`src/rtl/pwla_logit.sv`:
```
// Pipelined piecewise-linear inverse sigmoid (logit) in Q.10: probability code in [0,1]
// folded about 0.5, nine power-of-two-wide segments, three register stages, global stall.
module pwla_logit #(
  parameter int DATA_W   = 16,
  parameter int FRAC_W   = 10,
  parameter int SAT_CODE = 8192
) (
  input  logic                     clk,
  input  logic                     reset,
  input  logic        [DATA_W-1:0] f_x,
  input  logic                     in_valid,
  output logic                     in_ready,
  output logic signed [DATA_W-1:0] x,
  output logic                     out_valid,
  input  logic                     out_ready
);

  localparam int ONE  = 1 << FRAC_W;
  localparam int HALF = ONE / 2;
  localparam int UW   = FRAC_W + 1;
  localparam int MW   = 14;
  localparam int PW   = 19;

  function automatic logic [UW-1:0] bp_y(input logic [3:0] i);
    case (i)
      4'd0:    return UW'(512);
      4'd1:    return UW'(640);
      4'd2:    return UW'(768);
      4'd3:    return UW'(896);
      4'd4:    return UW'(960);
      4'd5:    return UW'(992);
      4'd6:    return UW'(1008);
      4'd7:    return UW'(1016);
      4'd8:    return UW'(1020);
      default: return UW'(1024);
    endcase
  endfunction

  function automatic logic [MW-1:0] bp_x(input logic [3:0] i);
    case (i)
      4'd0:    return MW'(0);
      4'd1:    return MW'(523);
      4'd2:    return MW'(1125);
      4'd3:    return MW'(1993);
      4'd4:    return MW'(2773);
      4'd5:    return MW'(3516);
      4'd6:    return MW'(4243);
      4'd7:    return MW'(4960);
      4'd8:    return MW'(5674);
      default: return MW'(8192);
    endcase
  endfunction

  // log2 of each segment's width, so the slope divide becomes a right shift
  function automatic logic [2:0] bp_k(input logic [3:0] i);
    case (i)
      4'd0, 4'd1, 4'd2: return 3'd7;
      4'd3:             return 3'd6;
      4'd4:             return 3'd5;
      4'd5:             return 3'd4;
      4'd6:             return 3'd3;
      default:          return 3'd2;
    endcase
  endfunction

  function automatic logic [3:0] seg_of(input logic [UW-1:0] u);
    if (u >= UW'(1020)) return 4'd8;
    if (u >= UW'(1016)) return 4'd7;
    if (u >= UW'(1008)) return 4'd6;
    if (u >= UW'(992))  return 4'd5;
    if (u >= UW'(960))  return 4'd4;
    if (u >= UW'(896))  return 4'd3;
    if (u >= UW'(768))  return 4'd2;
    if (u >= UW'(640))  return 4'd1;
    return 4'd0;
  endfunction

  // floor-truncating interpolation; u = 1.0 saturates to SAT_CODE
  function automatic logic [MW-1:0] mag_of(input logic sat, input logic [MW-1:0] xb,
                                           input logic [PW-1:0] prod, input logic [2:0] k);
    if (sat) return MW'(SAT_CODE);
    return xb + MW'(prod >> k);
  endfunction

  function automatic logic signed [DATA_W-1:0] apply_sign(input logic neg, input logic [MW-1:0] m);
    logic signed [DATA_W-1:0] s;
    s = $signed(DATA_W'(m));
    return neg ? -s : s;
  endfunction

  logic advance;
  assign advance  = ~out_valid | out_ready;
  assign in_ready = advance;

  // Stage 0 -> p0: clamp, fold, segment select
  logic [UW-1:0] c_w, u_w;
  logic          neg_p0_d, sat_p0_d;
  logic [3:0]    seg_p0_d;
  logic [6:0]    off_p0_d;

  always_comb begin
    c_w      = (f_x > DATA_W'(ONE)) ? UW'(ONE) : f_x[UW-1:0];
    neg_p0_d = (c_w < UW'(HALF));
    u_w      = neg_p0_d ? (UW'(ONE) - c_w) : c_w;
    sat_p0_d = (u_w == UW'(ONE));
    seg_p0_d = seg_of(u_w);
    off_p0_d = 7'(u_w - bp_y(seg_p0_d));
  end

  logic       vld_p0_q, neg_p0_q, sat_p0_q;
  logic [3:0] seg_p0_q;
  logic [6:0] off_p0_q;

  // p0 -> p1: slope times offset
  logic [MW-1:0] diff_w;
  logic [PW-1:0] prod_p1_d;

  always_comb begin
    diff_w    = bp_x(4'(seg_p0_q + 4'd1)) - bp_x(seg_p0_q);
    prod_p1_d = PW'(diff_w) * PW'(off_p0_q);
  end

  logic          vld_p1_q, neg_p1_q, sat_p1_q;
  logic [2:0]    k_p1_q;
  logic [MW-1:0] xb_p1_q;
  logic [PW-1:0] prod_p1_q;

  // p1 -> p2: shift, add, sign
  logic signed [DATA_W-1:0] x_p2_d;
  assign x_p2_d = apply_sign(neg_p1_q, mag_of(sat_p1_q, xb_p1_q, prod_p1_q, k_p1_q));

  logic                     vld_p2_q;
  logic signed [DATA_W-1:0] x_p2_q;

  always_ff @(posedge clk) begin
    if (reset) begin
      vld_p0_q  <= 1'b0;
      neg_p0_q  <= 1'b0;
      sat_p0_q  <= 1'b0;
      seg_p0_q  <= '0;
      off_p0_q  <= '0;
      vld_p1_q  <= 1'b0;
      neg_p1_q  <= 1'b0;
      sat_p1_q  <= 1'b0;
      k_p1_q    <= '0;
      xb_p1_q   <= '0;
      prod_p1_q <= '0;
      vld_p2_q  <= 1'b0;
      x_p2_q    <= '0;
    end else if (advance) begin
      vld_p0_q  <= in_valid;
      neg_p0_q  <= neg_p0_d;
      sat_p0_q  <= sat_p0_d;
      seg_p0_q  <= seg_p0_d;
      off_p0_q  <= off_p0_d;
      vld_p1_q  <= vld_p0_q;
      neg_p1_q  <= neg_p0_q;
      sat_p1_q  <= sat_p0_q;
      k_p1_q    <= bp_k(seg_p0_q);
      xb_p1_q   <= bp_x(seg_p0_q);
      prod_p1_q <= prod_p1_d;
      vld_p2_q  <= vld_p1_q;
      x_p2_q    <= x_p2_d;
    end
  end

  assign x         = x_p2_q;
  assign out_valid = vld_p2_q;

endmodule

```
`config.mk`:
```
export PLATFORM = ihp-sg13g2
export DESIGN_NAME = pwla_logit
export DESIGN_NICKNAME = d
export VERILOG_FILES = /design/src/rtl/pwla_logit.sv
export SDC_FILE = /design/constraint.sdc
export NUM_CORES = 1
export LEC_CHECK = 0
export ABC_AREA = 1
export BUFFER_PORTS_ARGS = -buffer_cell sg13g2_buf_2
export CAP_MARGIN = 10
export CORE_MARGIN = 20
export CORE_UTILIZATION = 55
export CTS_BUF_LIST = sg13g2_buf_2 sg13g2_buf_4 sg13g2_buf_8
export CTS_CLUSTER_SIZE = 7
export DETAILED_ROUTE_END_ITERATION = 16
export PLACE_DENSITY = 0.7
export SYNTH_ARGS = -nofsm -noshare
export SYNTH_HDL_FRONTEND = slang
export SYNTH_SLANG_ARGS = --single-unit
```
`constraint.sdc`:
```
create_clock -name clk -period 10.2 [get_ports clk]
set_input_delay 0.51 -clock clk [delete_from_list [all_inputs] [get_ports clk]]
set_output_delay 0.51 -clock clk [all_outputs]
set_load 0.05 [all_outputs]
```
* After elaboration in Yosys (flattened, before gate mapping)
Memory sizes are Yosys's and may differ from the RTL's. A register that Yosys moved wholly into a read port is not among the register bits.
Index checks and enable logic that the tools add are counted.
** Word-level totals
- Bits in registers :: 56
- ROM bits :: 816
- Bits of input ports :: 20
- Output and inout bits :: 18
- Logic and storage cells :: 111
- Memories :: 4
** Memories
- (no name shown) :: depth 16, bits a word 14, read ports 1, clocked after Yosys merged registers in 1, wr ports 0, line 40 : case (i)
- (no name shown) :: depth 16, bits a word 14, read ports 1, clocked after Yosys merged registers in 0, wr ports 0, line 40
- (no name shown) :: depth 16, bits a word 14, read ports 1, clocked after Yosys merged registers in 1, wr ports 0, line 40
- (no name shown) :: depth 16, bits a word 9, read ports 1, clocked after Yosys merged registers in 0, wr ports 0, line 25 : case (i)
** Operators by class
- $add $sub $neg :: 6
- Multiply operators :: 1
- Magnitude comparators :: 10
- Eq/ne operators :: 7
- Shifts and indexed selects :: 1
- Multiplexer cells :: 66
- Bitwise gates (word level) :: 2
- Reductions and logical operators :: 2
** Operators by type and width (count)
- $mux 4 :: 23
- $ge 11x10->1 const B :: 8
- $mux 1 :: 37
- $mux 14 :: 2
- $mux 11 :: 2
- $mul 14x7->19 :: 1
- $shr 19x3->14 :: 1
- $gt 16x11->1 const B :: 1
- $mux 16 :: 1
- $neg 14->16 :: 1
- $pmux 3 s5 :: 1
- $add 14x14->14 :: 1
- $sub 14x14->14 :: 1
- $eq 4x3->1 const B :: 3
- $eq 11x11->1 const B :: 1
- $lt 11x10->1 const B :: 1
- $sub 11x11->11 const A :: 1
- $eq 4x2->1 const B :: 2
- $sub 7x7->7 :: 1
- $add 4x1->4 const B :: 1
- $eq 4x1->1 const B :: 1
- $logic_not 4->1 :: 1
- $reduce_or 3->1 :: 1
- $not 1->1 :: 1
- $or 1x1->1 :: 1

* Longest topological paths before layout
Gate-level depths: netlist of run 1.
- Depth in word-level cells :: 44
- Mapped depth :: 50
- Mapped depth without buffers :: 49

* Least setup slack after synthesis of run 1
Ideal clock, no wire load.
- Path type :: register to register
- Start :: register seg_p0_q[2]
- End :: register prod_p1_q[18]
- Library setup time :: 128 ps
- Arrival time :: 3293 ps
- Data required time :: 10072 ps
- Slack :: 6779 ps
- Stages on the path, launching flop included :: 39
- Path buffers :: 1
- Period minus slack after synthesis :: 3421 ps
- Cell sequence :: dfrbpq_1 -> buf_8 -> nand2_2 -> nand2_2 -> nor2_2 -> nor2_2 -> o21ai_1 -> xnor2_1 -> nor2_2 -> xnor2_1 -> xor2_1 -> nand2_1 -> nand3_1 -> nand2_1 -> xnor2_1 -> xor2_1 -> nor2_1 -> a21oi_1 -> [3 not listed] -> nand2_2 -> nand2_1 -> nand2_1 -> nand2_1 -> nand2_2 -> a21oi_2 -> a21oi_1 -> o21ai_1 -> nand2_2 -> nand2_1 -> nand3_1 -> nand2_2 -> nand3_1 -> nand2_2 -> nand2_1 -> nand2_2 -> nand2_2 -> a21oi_2
** Between the ends
- Cells in the longest elaborated chain, start to end :: 4
** RTL lines
- from (decl) :: line 111 : logic [3:0] seg_p0_q;
- from (signal assigned) :: line 154 : seg_p0_q <= seg_p0_d;
- $add 4x1->4 :: line 119 : diff_w = bp_x(4'(seg_p0_q + 4'd1)) - bp_x(seg_p0_q);
- $mem_v2 16x14
- $sub 14x14->14 :: line 119
- $mul 14x7->19 :: line 120 : prod_p1_d = PW'(diff_w) * PW'(off_p0_q);
- to (signal assigned) :: line 161 : prod_p1_q <= prod_p1_d;
- to (decl) :: line 126 : logic [PW-1:0] prod_p1_q;
No other way between the ends.
A chain may end at the register's enable or synchronous reset.

* Worst setup path in the final report of run 1
- Start :: register seg_p0_q[0]
- End :: register prod_p1_q[18]
The elaborated chain is that of the path after synthesis.

==> metrics.yaml, run 1 <==
status:
  status: "finished with violations"
  violations: "max-fanout violations"
final_layout:
  final_cells: 1656
  final_cell_mix: "271 x nand2_1, 188 x inv_1, 184 x nand3_1, 139 x nor2_1, 131 x a21oi_1"
  design_area_um2: 17950
  drive_above_1_share_pct: 7.488
  layout_commonest_cell: "nand2_1"
  syn_to_final_growth_pct: 8.109
  diodes: 0
  nNetsFinal: 1665
hold_path:
  min_path_type: "flip-flop to flip-flop"
clock_tree:
  numCtsBuffers: 17
  cts_resized: 0
  insertion_delay_ps: 230
  cts-root-buf: "buf_8"
  clk_path_buf_depth: 2
  clkTransAtPathRegs_ps: 30
  cts-htree-levels: 4
  cts_num_sinks: 83
  cts_setup_buffers: 0
  cts_hold_buffers: 0
  cts_tree: "done"
floorplanning:
  num_rows: 45
  die_x_um: 213.7
  initial_core_util_pct: 56.33
  tap_cells: 0
  coreArea_um2: 29470
  io_pins: 38
  die_h_um: 213.7
  dieArea_um2: 45680
grt:
  grt_pass1_vias: 9229
  grt_max_degree: 17
  gr-total-overflow: 0
  antenna_found_initial: 0
  use_metal3_pct: 16.36
  use_metal2_pct: 22.26
  grt_busiest_layer: "Metal2"
  metal4_usage_pct: 0.1270
  track_usage_pct: 9.533
  grt_pass1_wl_um: 52130
worst_setup_path:
  cp.arrival_ps: 4320
  worstPathMaxFanout: 8
  cp-end-kind: "flip-flop"
  crit_path_top_delay_cell: "xnor2_1"
  cpPeakStageDelay_ps: 370
  worstPathRequired_ps: 10310
  cpMostUsedCell: "nand2_1"
  start_kind: "flip-flop"
  worstSetupPathType: "flip-flop to flip-flop"
sta:
  rsz0062_at_grt: "no"
  drv_fanout: 1
  clock.fmax_mhz: 237.3
  relSlewSlack_pct: 84.26
  finClkSkew_ps: 9.225
  slew_viol_final: 0
  fin_tns_setup_ps: 0
  timing.final.hold_violations: 0
  setup_viol: 0
  fin_crit_sh_pct: 41.32
  worst_pin_slew_ps: 394.7
  fin_crit_ps: 4214
synthesis:
  synth_cell_types: 33
  yosysWarnings: 1
  ys_seq_elements: 83
  ys_seq_area_share_pct: 24.49
  ys.flop_type: "dfrbpq_1"
  syn_inst: 1508
  synth_area_um2: 16600
  syn_area_per_cell_um2: 11.01
pwr:
  power_leakage_nw: 778.1
  power_density_nw_per_um2: 49.85
  vdd_drop_max_mv: 1.017
placed_design:
  dp.cells: 1626
  io_buffers: 37
  dp_hpwl_um: 27650
  placedInstanceArea_um2: 17480
  gp_congestion: 0.4803
routing:
  drt_iter0_drc: 396
  dr.pass1.iters: 4
  wl_um: 32410
  ant_nets: 0
  wl_metal2_um: 16730
  viasPerCell: 5.688
  vias: 9419
  metal4_length_um: 827
  wire_per_inst_um: 19.57
  wl_metal3_um: 14860
  drc: 0
flow_run:
  cap_violations: 0
-- path summary, 6_finish.rpt --
kind | from | slack, ps | endpoint | depth (start not counted)
setup reg to reg | seg_p0_q[0]$_SDFFE_PP0P_ | 5990 | prod_p1_q[18]$_SDFFE_PP0P_ | 38
hold reg to reg | vld_p0_q$_SDFFE_PP0P_ | 290 | vld_p0_q$_SDFFE_PP0P_ | 2
setup / recovery | seg_p0_q[0]$_SDFFE_PP0P_ | 5990 | prod_p1_q[18]$_SDFFE_PP0P_ | 38
hold / removal | vld_p0_q$_SDFFE_PP0P_ | 290 | vld_p0_q$_SDFFE_PP0P_ | 2
-- power by group --
| group | switching [mW] | internal (mW) |
|---|---|---|
| Combinational | 0.133 | 0.0714 |
| Clock | 0.0894 | 0.125 |
| Sequential | 0.00971 | 0.465 |
| Total | 0.232 | 0.662 |
-- area by class of cell --
class,instances,area [µm²]
clock inverters,13,70.76
flip-flops and latches,83,4066
repair buffers,88,705.8
tie cells,83,602.4
fillers,1732,11530
multi-input cells,1193,11110
inverters,179,996.1
clock buffers,17,401.0
-- routing by layer --
metal / vias up / part of all wire (%)
Metal5: - / 0
Metal3: 154 / 46
Metal4: 0 / 2.6
Metal2: 4142 / 52
Metal1: 5123 / -
-- worst max-delay path, delay by kind of cell (launching register included) --
kind / cells / cell delay (ps)
flops: 1 / 220
xor+xnor: 5 / 910
simple gates: 23 / 1810
buf+inv: 3 / 390
compound gates: 7 / 750
-- cells in the mapped netlist, types with 12 or more instances --
library cell	number	area, µm²
xnor2_1	78	1132
buf_1	47	341.1
nand3_1	184	1669
inv_1	175	952.6
a21oi_1	131	1188
nand2b_1	49	444.5
nand2_2	49	533.4
dfrbpq_1	83	4066
xor2_1	51	740.3
nor2b_1	28	254.0
and2_1	18	163.3
a22oi_1	12	130.2
nor3_1	13	117.9
o21ai_1	105	952.6
a21o_1	22	279.4
nand2_1	271	1967
nor2_2	13	141.5
nor2_1	139	1009
-- kinds of logic after synthesis --
group / synth area share (%)
other cells: 0.04372
flops: 24.49
buf+inv: 8.569
compound gates: 15.80
simple gates: 39.38
mux: 0.4372
xor+xnor: 11.28
-- metrics by stage --
stage / hold WS [ps] / power [mW] / setup slack [ps] / utilization [%]
after global routing: 307.9 / 0.9399 / 5493 / 60.89
after CTS: 290.0 / 0.8989 / 5989 / 60.89
final: 285.8 / 0.8946 / 5986 / 60.89
after global placement: 276.1 / 0.6789 / 6164 / 59.29
after detailed placement: 280.8 / 0.6826 / 6003 / 59.29
after floorplan: 267.4 / 0.6350 / 6779 / -
Note: power is estimated with default switching activity, not from simulation.
==> inputs of run 2 (changes only) <==
--- a/config.mk
+++ b/config.mk
@@ -13,7 +13,7 @@
 export CTS_BUF_LIST = sg13g2_buf_2 sg13g2_buf_4 sg13g2_buf_8
 export CTS_CLUSTER_SIZE = 7
 export DETAILED_ROUTE_END_ITERATION = 16
-export PLACE_DENSITY = 0.7
+export PLACE_DENSITY = 0.73
 export SYNTH_ARGS = -nofsm -noshare
 export SYNTH_HDL_FRONTEND = slang
 export SYNTH_SLANG_ARGS = --single-unit
==> constraint.sdc (replaced) <==
create_clock -name clk -period 3.55 [get_ports clk]
set_input_delay 0.1775 -clock clk [delete_from_list [all_inputs] [get_ports clk]]
set_output_delay 0.1775 -clock clk [all_outputs]
set_load 0.05 [all_outputs]
==> run 2 against run 1 <==
Against the previous run:
- the run ends with max-fanout violations, negative setup slack unresolved
- worst hold slack worse by 190 ps
- sequential power rose to 2.9 times the previous value
- clock skew down 2.9 ps
- sequential share of layout area down 3.0 points
- largest cell class unchanged
- largest power group unchanged
==> metrics.yaml, run 2 (synthesis gave the netlist of run 1 again) <==
sta:
  fin_tns_setup_ps: -684.2
  fin_crit_ps: 3737
  setup_ws_ps: -187.0
  slew_viol_final: 0
  fin_crit_sh_pct: 105.3
  clock.fmax_mhz: 267.6
  worst_pin_slew_ps: 305.5
  rsz0062_at_grt: "yes"
  timing.final.hold_violations: 0
  setup_viol: 5
  relSlewSlack_pct: 87.82
  drv_fanout: 1
  finClkSkew_ps: 6.298
final_layout:
  final_cell_mix: "326 x buf_1, 216 x nand2_1, 184 x nand3_1, 182 x inv_1, 120 x nor2_1"
  fill_cells: 1582
  nNetsFinal: 1970
  syn_to_final_growth_pct: 24.74
  layout_commonest_cell: "buf_1"
  final-seq-area_um2: 4075
  multi_input_area_um2: 11480
  drive_above_1_share_pct: 13.31
  diodes: 0
grt:
  track_usage_pct: 10.42
  gr-total-overflow: 0
  grt_pass1_vias: 10329
  antenna_found_initial: 0
  grt_max_degree: 17
  grt_pass1_wl_um: 57810
floorplanning:
  tap_cells: 0
  coreArea_um2: 29470
  dieArea_um2: 45680
  die_x_um: 213.7
  io_pins: 38
  initial_core_util_pct: 56.33
  die_h_um: 213.7
  num_rows: 45
worst_setup_path:
  cpMostUsedCell: "nand2_2"
  worstPathRequired_ps: 3670
  cp-end-kind: "flip-flop"
  cpPeakStageDelay_ps: 240
  worstPathMaxFanout: 6
  cp.arrival_ps: 3850
  start_kind: "flip-flop"
  crit_path_top_delay_cell: "dfrbpq_2"
  worstSetupPathType: "flip-flop to flip-flop"
clock_tree:
  cts_num_sinks: 83
  clkTransAtPathRegs_ps: 30
  cts-root-buf: "buf_8"
  clk_path_buf_depth: 2
  cts_tree: "done"
  numCtsBuffers: 17
  cts-htree-levels: 4
  insertion_delay_ps: 230
routing:
  drt_iter0_drc: 484
  wl_metal2_um: 19540
  top_layer_used: "Metal5"
  vias: 10632
  wl_um: 36430
  viasPerCell: 5.422
  wire_per_inst_um: 18.58
  drc: 0
  metal4_length_um: 1324
  wl_metal3_um: 15560
  dr.pass1.iters: 4
  ant_nets: 0
placed_design:
  post-place-ws_ps: -202.5
  dp_hpwl_um: 29110
  gp_congestion: 0.4822
  io_buffers: 37
hold_path:
  min_path_type: "input port to flip-flop"
pwr:
  vdd_drop_max_mv: 3.532
  power_density_nw_per_um2: 130.7
  power_leakage_nw: 641.9
status:
  status: "finished with violations"
  violations: "max-fanout violations, negative setup slack"
flow_run:
  cap_violations: 0
-- run 2: layer usage --
metal,vias to the layer above,global-route usage [%]
Metal1,5741,-
Metal2,4614,25.71
Metal3,275,16.85
Metal4,2,0.09766
Metal5,-,0
-- run 2: area by class of cell --
type	instances	area share [%]
Sequential cell	83	19.68
Clock inverter	13	0.3417
Multi-Input combinational cell	1193	55.43
Inverter	179	4.862
Timing Repair Buffer	393	14.84
Clock buffer	17	1.936
Tie cell	83	2.909
-- run 2: per-stage QoR --
step	instance area (µm²)	cells	hold slack, ps	utilization [%]	power, mW
after floorplan	17200	1590	267.4	-	1.824
after CTS	20050	1918	85.43	68.03	2.655
after global placement	18970	1826	281.1	64.36	2.002
after detailed placement	18970	1826	287.3	64.36	2.019
final	20710	1961	94.63	70.26	2.706
after global routing	20710	1961	74.44	70.26	2.840
-- run 2: final timing paths --
check	start	endpoint	slack, ps	depth (start not counted)
max	seg_p0_q[2]$_SDFFE_PP0P_	prod_p1_q[17]$_SDFFE_PP0P_	-190	40
min	reset	off_p0_q[3]$_SDFFE_PP0P_	90	2
max reg2reg	seg_p0_q[2]$_SDFFE_PP0P_	prod_p1_q[17]$_SDFFE_PP0P_	-190	40
min reg2reg	vld_p1_q$_SDFFE_PP0P_	vld_p1_q$_SDFFE_PP0P_	300	2
-- run 2: repair_timing --
| action | 4_1_cts | 5_1_grt |
|---|---|---|
| hold endpoints to repair | 0 | 0 |
| hold buffers | 0 | 0 |
| setup endpoints to repair | 6 | 13 |
| pin swaps | 56 | 123 |
| setup buffers | 62 | 60 |
| resized for setup | 44 | 85 |
-- run 2: power by group --
group | internal (mW) | total, mW | switching (mW)
clock network | 0.359 | 0.613 | 0.253
logic | 0.286 | 0.727 | 0.441
registers | 1.34 | 1.37 | 0.0283
-- run 2: critical path, delay by kind of cell, from the launching register on --
family	cells	cell delay [ps]
and+or+nand+nor	27	1810
xor gates and xnor gates	6	920
AOI/OAI and AO/OA	4	410
buffers and inverters	3	250
DFF	1	240
==> inputs of run 3 (changes only) <==
--- a/config.mk
+++ b/config.mk
@@ -6,14 +6,15 @@
 export NUM_CORES = 1
 export LEC_CHECK = 0
 export ABC_AREA = 1
-export BUFFER_PORTS_ARGS = -buffer_cell sg13g2_buf_2
 export CAP_MARGIN = 10
 export CORE_MARGIN = 20
 export CORE_UTILIZATION = 55
 export CTS_BUF_LIST = sg13g2_buf_2 sg13g2_buf_4 sg13g2_buf_8
+export CTS_CLUSTER_DIAMETER = 40
 export CTS_CLUSTER_SIZE = 7
 export DETAILED_ROUTE_END_ITERATION = 16
-export PLACE_DENSITY = 0.73
+export DONT_BUFFER_PORTS = 1
+export PLACE_DENSITY = 0.72
 export SYNTH_ARGS = -nofsm -noshare
 export SYNTH_HDL_FRONTEND = slang
 export SYNTH_SLANG_ARGS = --single-unit
==> run 3 against run 2 <==
Against the previous run:
- the run still ends with max-fanout violations, negative setup slack unresolved
- combinational power fell by 9.2%
- sequential cell count did not move
- worst hold slack got worse by 91 ps
- sequential power barely moved
- routed wire length fell by 0.60%
- register-to-register slack improved by 70 ps
- first-iteration DRC count fell by 7.6%
- final cell count fell by 1.8%
- global-route usage fell by 0.18 points
- final area fell by 1.7%
- critical path type unchanged
==> metrics.yaml, run 3 (synthesis gave the netlist of run 1 again) <==
final_layout:
  diodes: 0
  drive_above_1_share_pct: 10.80
  syn_to_final_growth_pct: 22.60
  nNetsFinal: 1935
  multi_input_area_um2: 11440
  fill_cells: 1651
  design_area_um2: 20350
  final_cell_mix: "327 x buf_1, 227 x nand2_1, 184 x nand3_1, 183 x inv_1, 123 x nor2_1"
  final-seq-area_um2: 4073
  layout_commonest_cell: "buf_1"
floorplanning:
  tap_cells: 0
  die_h_um: 213.7
  initial_core_util_pct: 56.33
  num_rows: 45
  coreArea_um2: 29470
  die_x_um: 213.7
  dieArea_um2: 45680
  io_pins: 38
hold_path:
  min_path_type: "input port to flip-flop"
worst_setup_path:
  cp.arrival_ps: 3770
  reg2reg_setup_slack_ps: -110
  cpPeakStageDelay_ps: 240
  worstPathMaxFanout: 5
  crit_path_top_delay_cell: "dfrbpq_2"
  worstSetupPathType: "flip-flop to flip-flop"
  worstPathRequired_ps: 3660
  cpMostUsedCell: "nand2_2"
  cp-end-kind: "flip-flop"
  start_kind: "flip-flop"
placed_design:
  io_buffers: 0
  dp_hpwl_um: 29100
  gp_congestion: 0.4852
  placedInstanceArea_um2: 18580
sta:
  relSlewSlack_pct: 82.74
  rsz0062_at_grt: "yes"
  worst_pin_slew_ps: 432.8
  setup_ws_ps: -113.5
  slew_viol_final: 0
  drv_fanout: 1
  clock.fmax_mhz: 273.0
  fin_crit_ps: 3664
  finClkSkew_ps: 4.702
  timing.final.hold_violations: 0
  setup_viol: 5
  fin_crit_sh_pct: 103.2
routing:
  ant_nets: 0
  viasPerCell: 5.461
  dr.pass1.iters: 4
  drt_iter0_drc: 447
  drc: 0
  vias: 10517
  wl_um: 36210
  wire_per_inst_um: 18.80
grt:
  grt_max_degree: 24
  track_usage_pct: 10.24
  antenna_found_initial: 0
  grt_pass1_wl_um: 56350
  gr-total-overflow: 0
  grt_pass1_vias: 9786
pwr:
  power_density_nw_per_um2: 131.8
  design_power_total_mw: 2.683
  vdd_drop_max_mv: 3.892
  power_leakage_nw: 646.3
flow_run:
  cap_violations: 0
status:
  violations: "max-fanout violations, negative setup slack"
  status: "finished with violations"
clock_tree:
  cts-root-buf: "buf_8"
  clkTransAtPathRegs_ps: 30
  insertion_delay_ps: 230
  cts_tree: "done"
  cts-htree-levels: 4
  clk_path_buf_depth: 2
  numCtsBuffers: 17
  cts_num_sinks: 83
## run 3: cell types whose count changed in the layout (fill, tap and decap cells not counted), moves of 2 or more
cell and change:
buf_2 -38, nand2_1 +11, nand2_2 -11, nor2_1 +3, nor2_2 -3, dlygate4sd3_1 +2
inv_2 -2
## run 3: where the power goes
| group | total (mW) | switching (mW) | internal (mW) |
|---|---|---|---|
| clock network | 0.619 | 0.259 | 0.360 |
| registers | 1.40 | 0.0660 | 1.34 |
| logic | 0.660 | 0.391 | 0.269 |
| total | 2.68 | 0.716 | 1.97 |
## run 3: worst paths after layout
path,from,endpoint,cells after the start
worst max register to register,seg_p0_q[2]$_SDFFE_PP0P_,prod_p1_q[17]$_SDFFE_PP0P_,39
worst min register to register,vld_p0_q$_SDFFE_PP0P_,vld_p0_q$_SDFFE_PP0P_,2
worst max-delay path,seg_p0_q[2]$_SDFFE_PP0P_,prod_p1_q[17]$_SDFFE_PP0P_,39
worst min-delay path,reset,xb_p1_q[2]$_SDFFE_PP0P_,1
## run 3: timing repair
action	CTS	global route
setup buffers	61	62
hold buffers	0	2
resized for setup	39	72
pin swaps	50	104
setup endpoints to repair	5	13
hold endpoints to repair	0	3
## run 3: metrics by stage
step / utilization, % / worst slack [ps] / hold slack [ps] / instances / setup TNS [ps]
detailed placement: 63.03 / -184.9 / 251.2 / 1781 / -587.0
global route: 69.06 / -433.8 / 10.20 / 1926 / -2514
floorplan: - / 129.4 / 267.4 / 1590 / 0
global placement: 63.03 / -77.87 / 249.3 / 1781 / -152.0
CTS: 66.62 / -18.24 / 4.398 / 1871 / -22.06
finish: 69.06 / -113.5 / 3.570 / 1926 / -350.2
## run 3: cell type report
cell class / count / share of cell area [%]
multi-input combinational: 1193 / 56.20
timing repair buffer: 358 / 13.56
clock inverter: 13 / 0.3477
sequential: 83 / 20.01
clock buffer: 17 / 1.970
tie: 83 / 2.960
inverter: 179 / 4.956
## run 3: worst max-delay path: cells and delay by family (launching register included)
| family | cells | cell delay, ps |
|---|---|---|
| buffers and inverters | 4 | 280 |
| xor gates and xnor gates | 6 | 890 |
| and+or+nand+nor | 25 | 1730 |
| DFF | 1 | 240 |
| AOI/OAI and AO/OA | 4 | 440 |
## run 3: routing by layer
metal	wire length (µm)	GRT usage, %
Metal2	19370	25.50
Metal3	15470	16.43
Metal4	1360	0.01953
Metal5	8	0
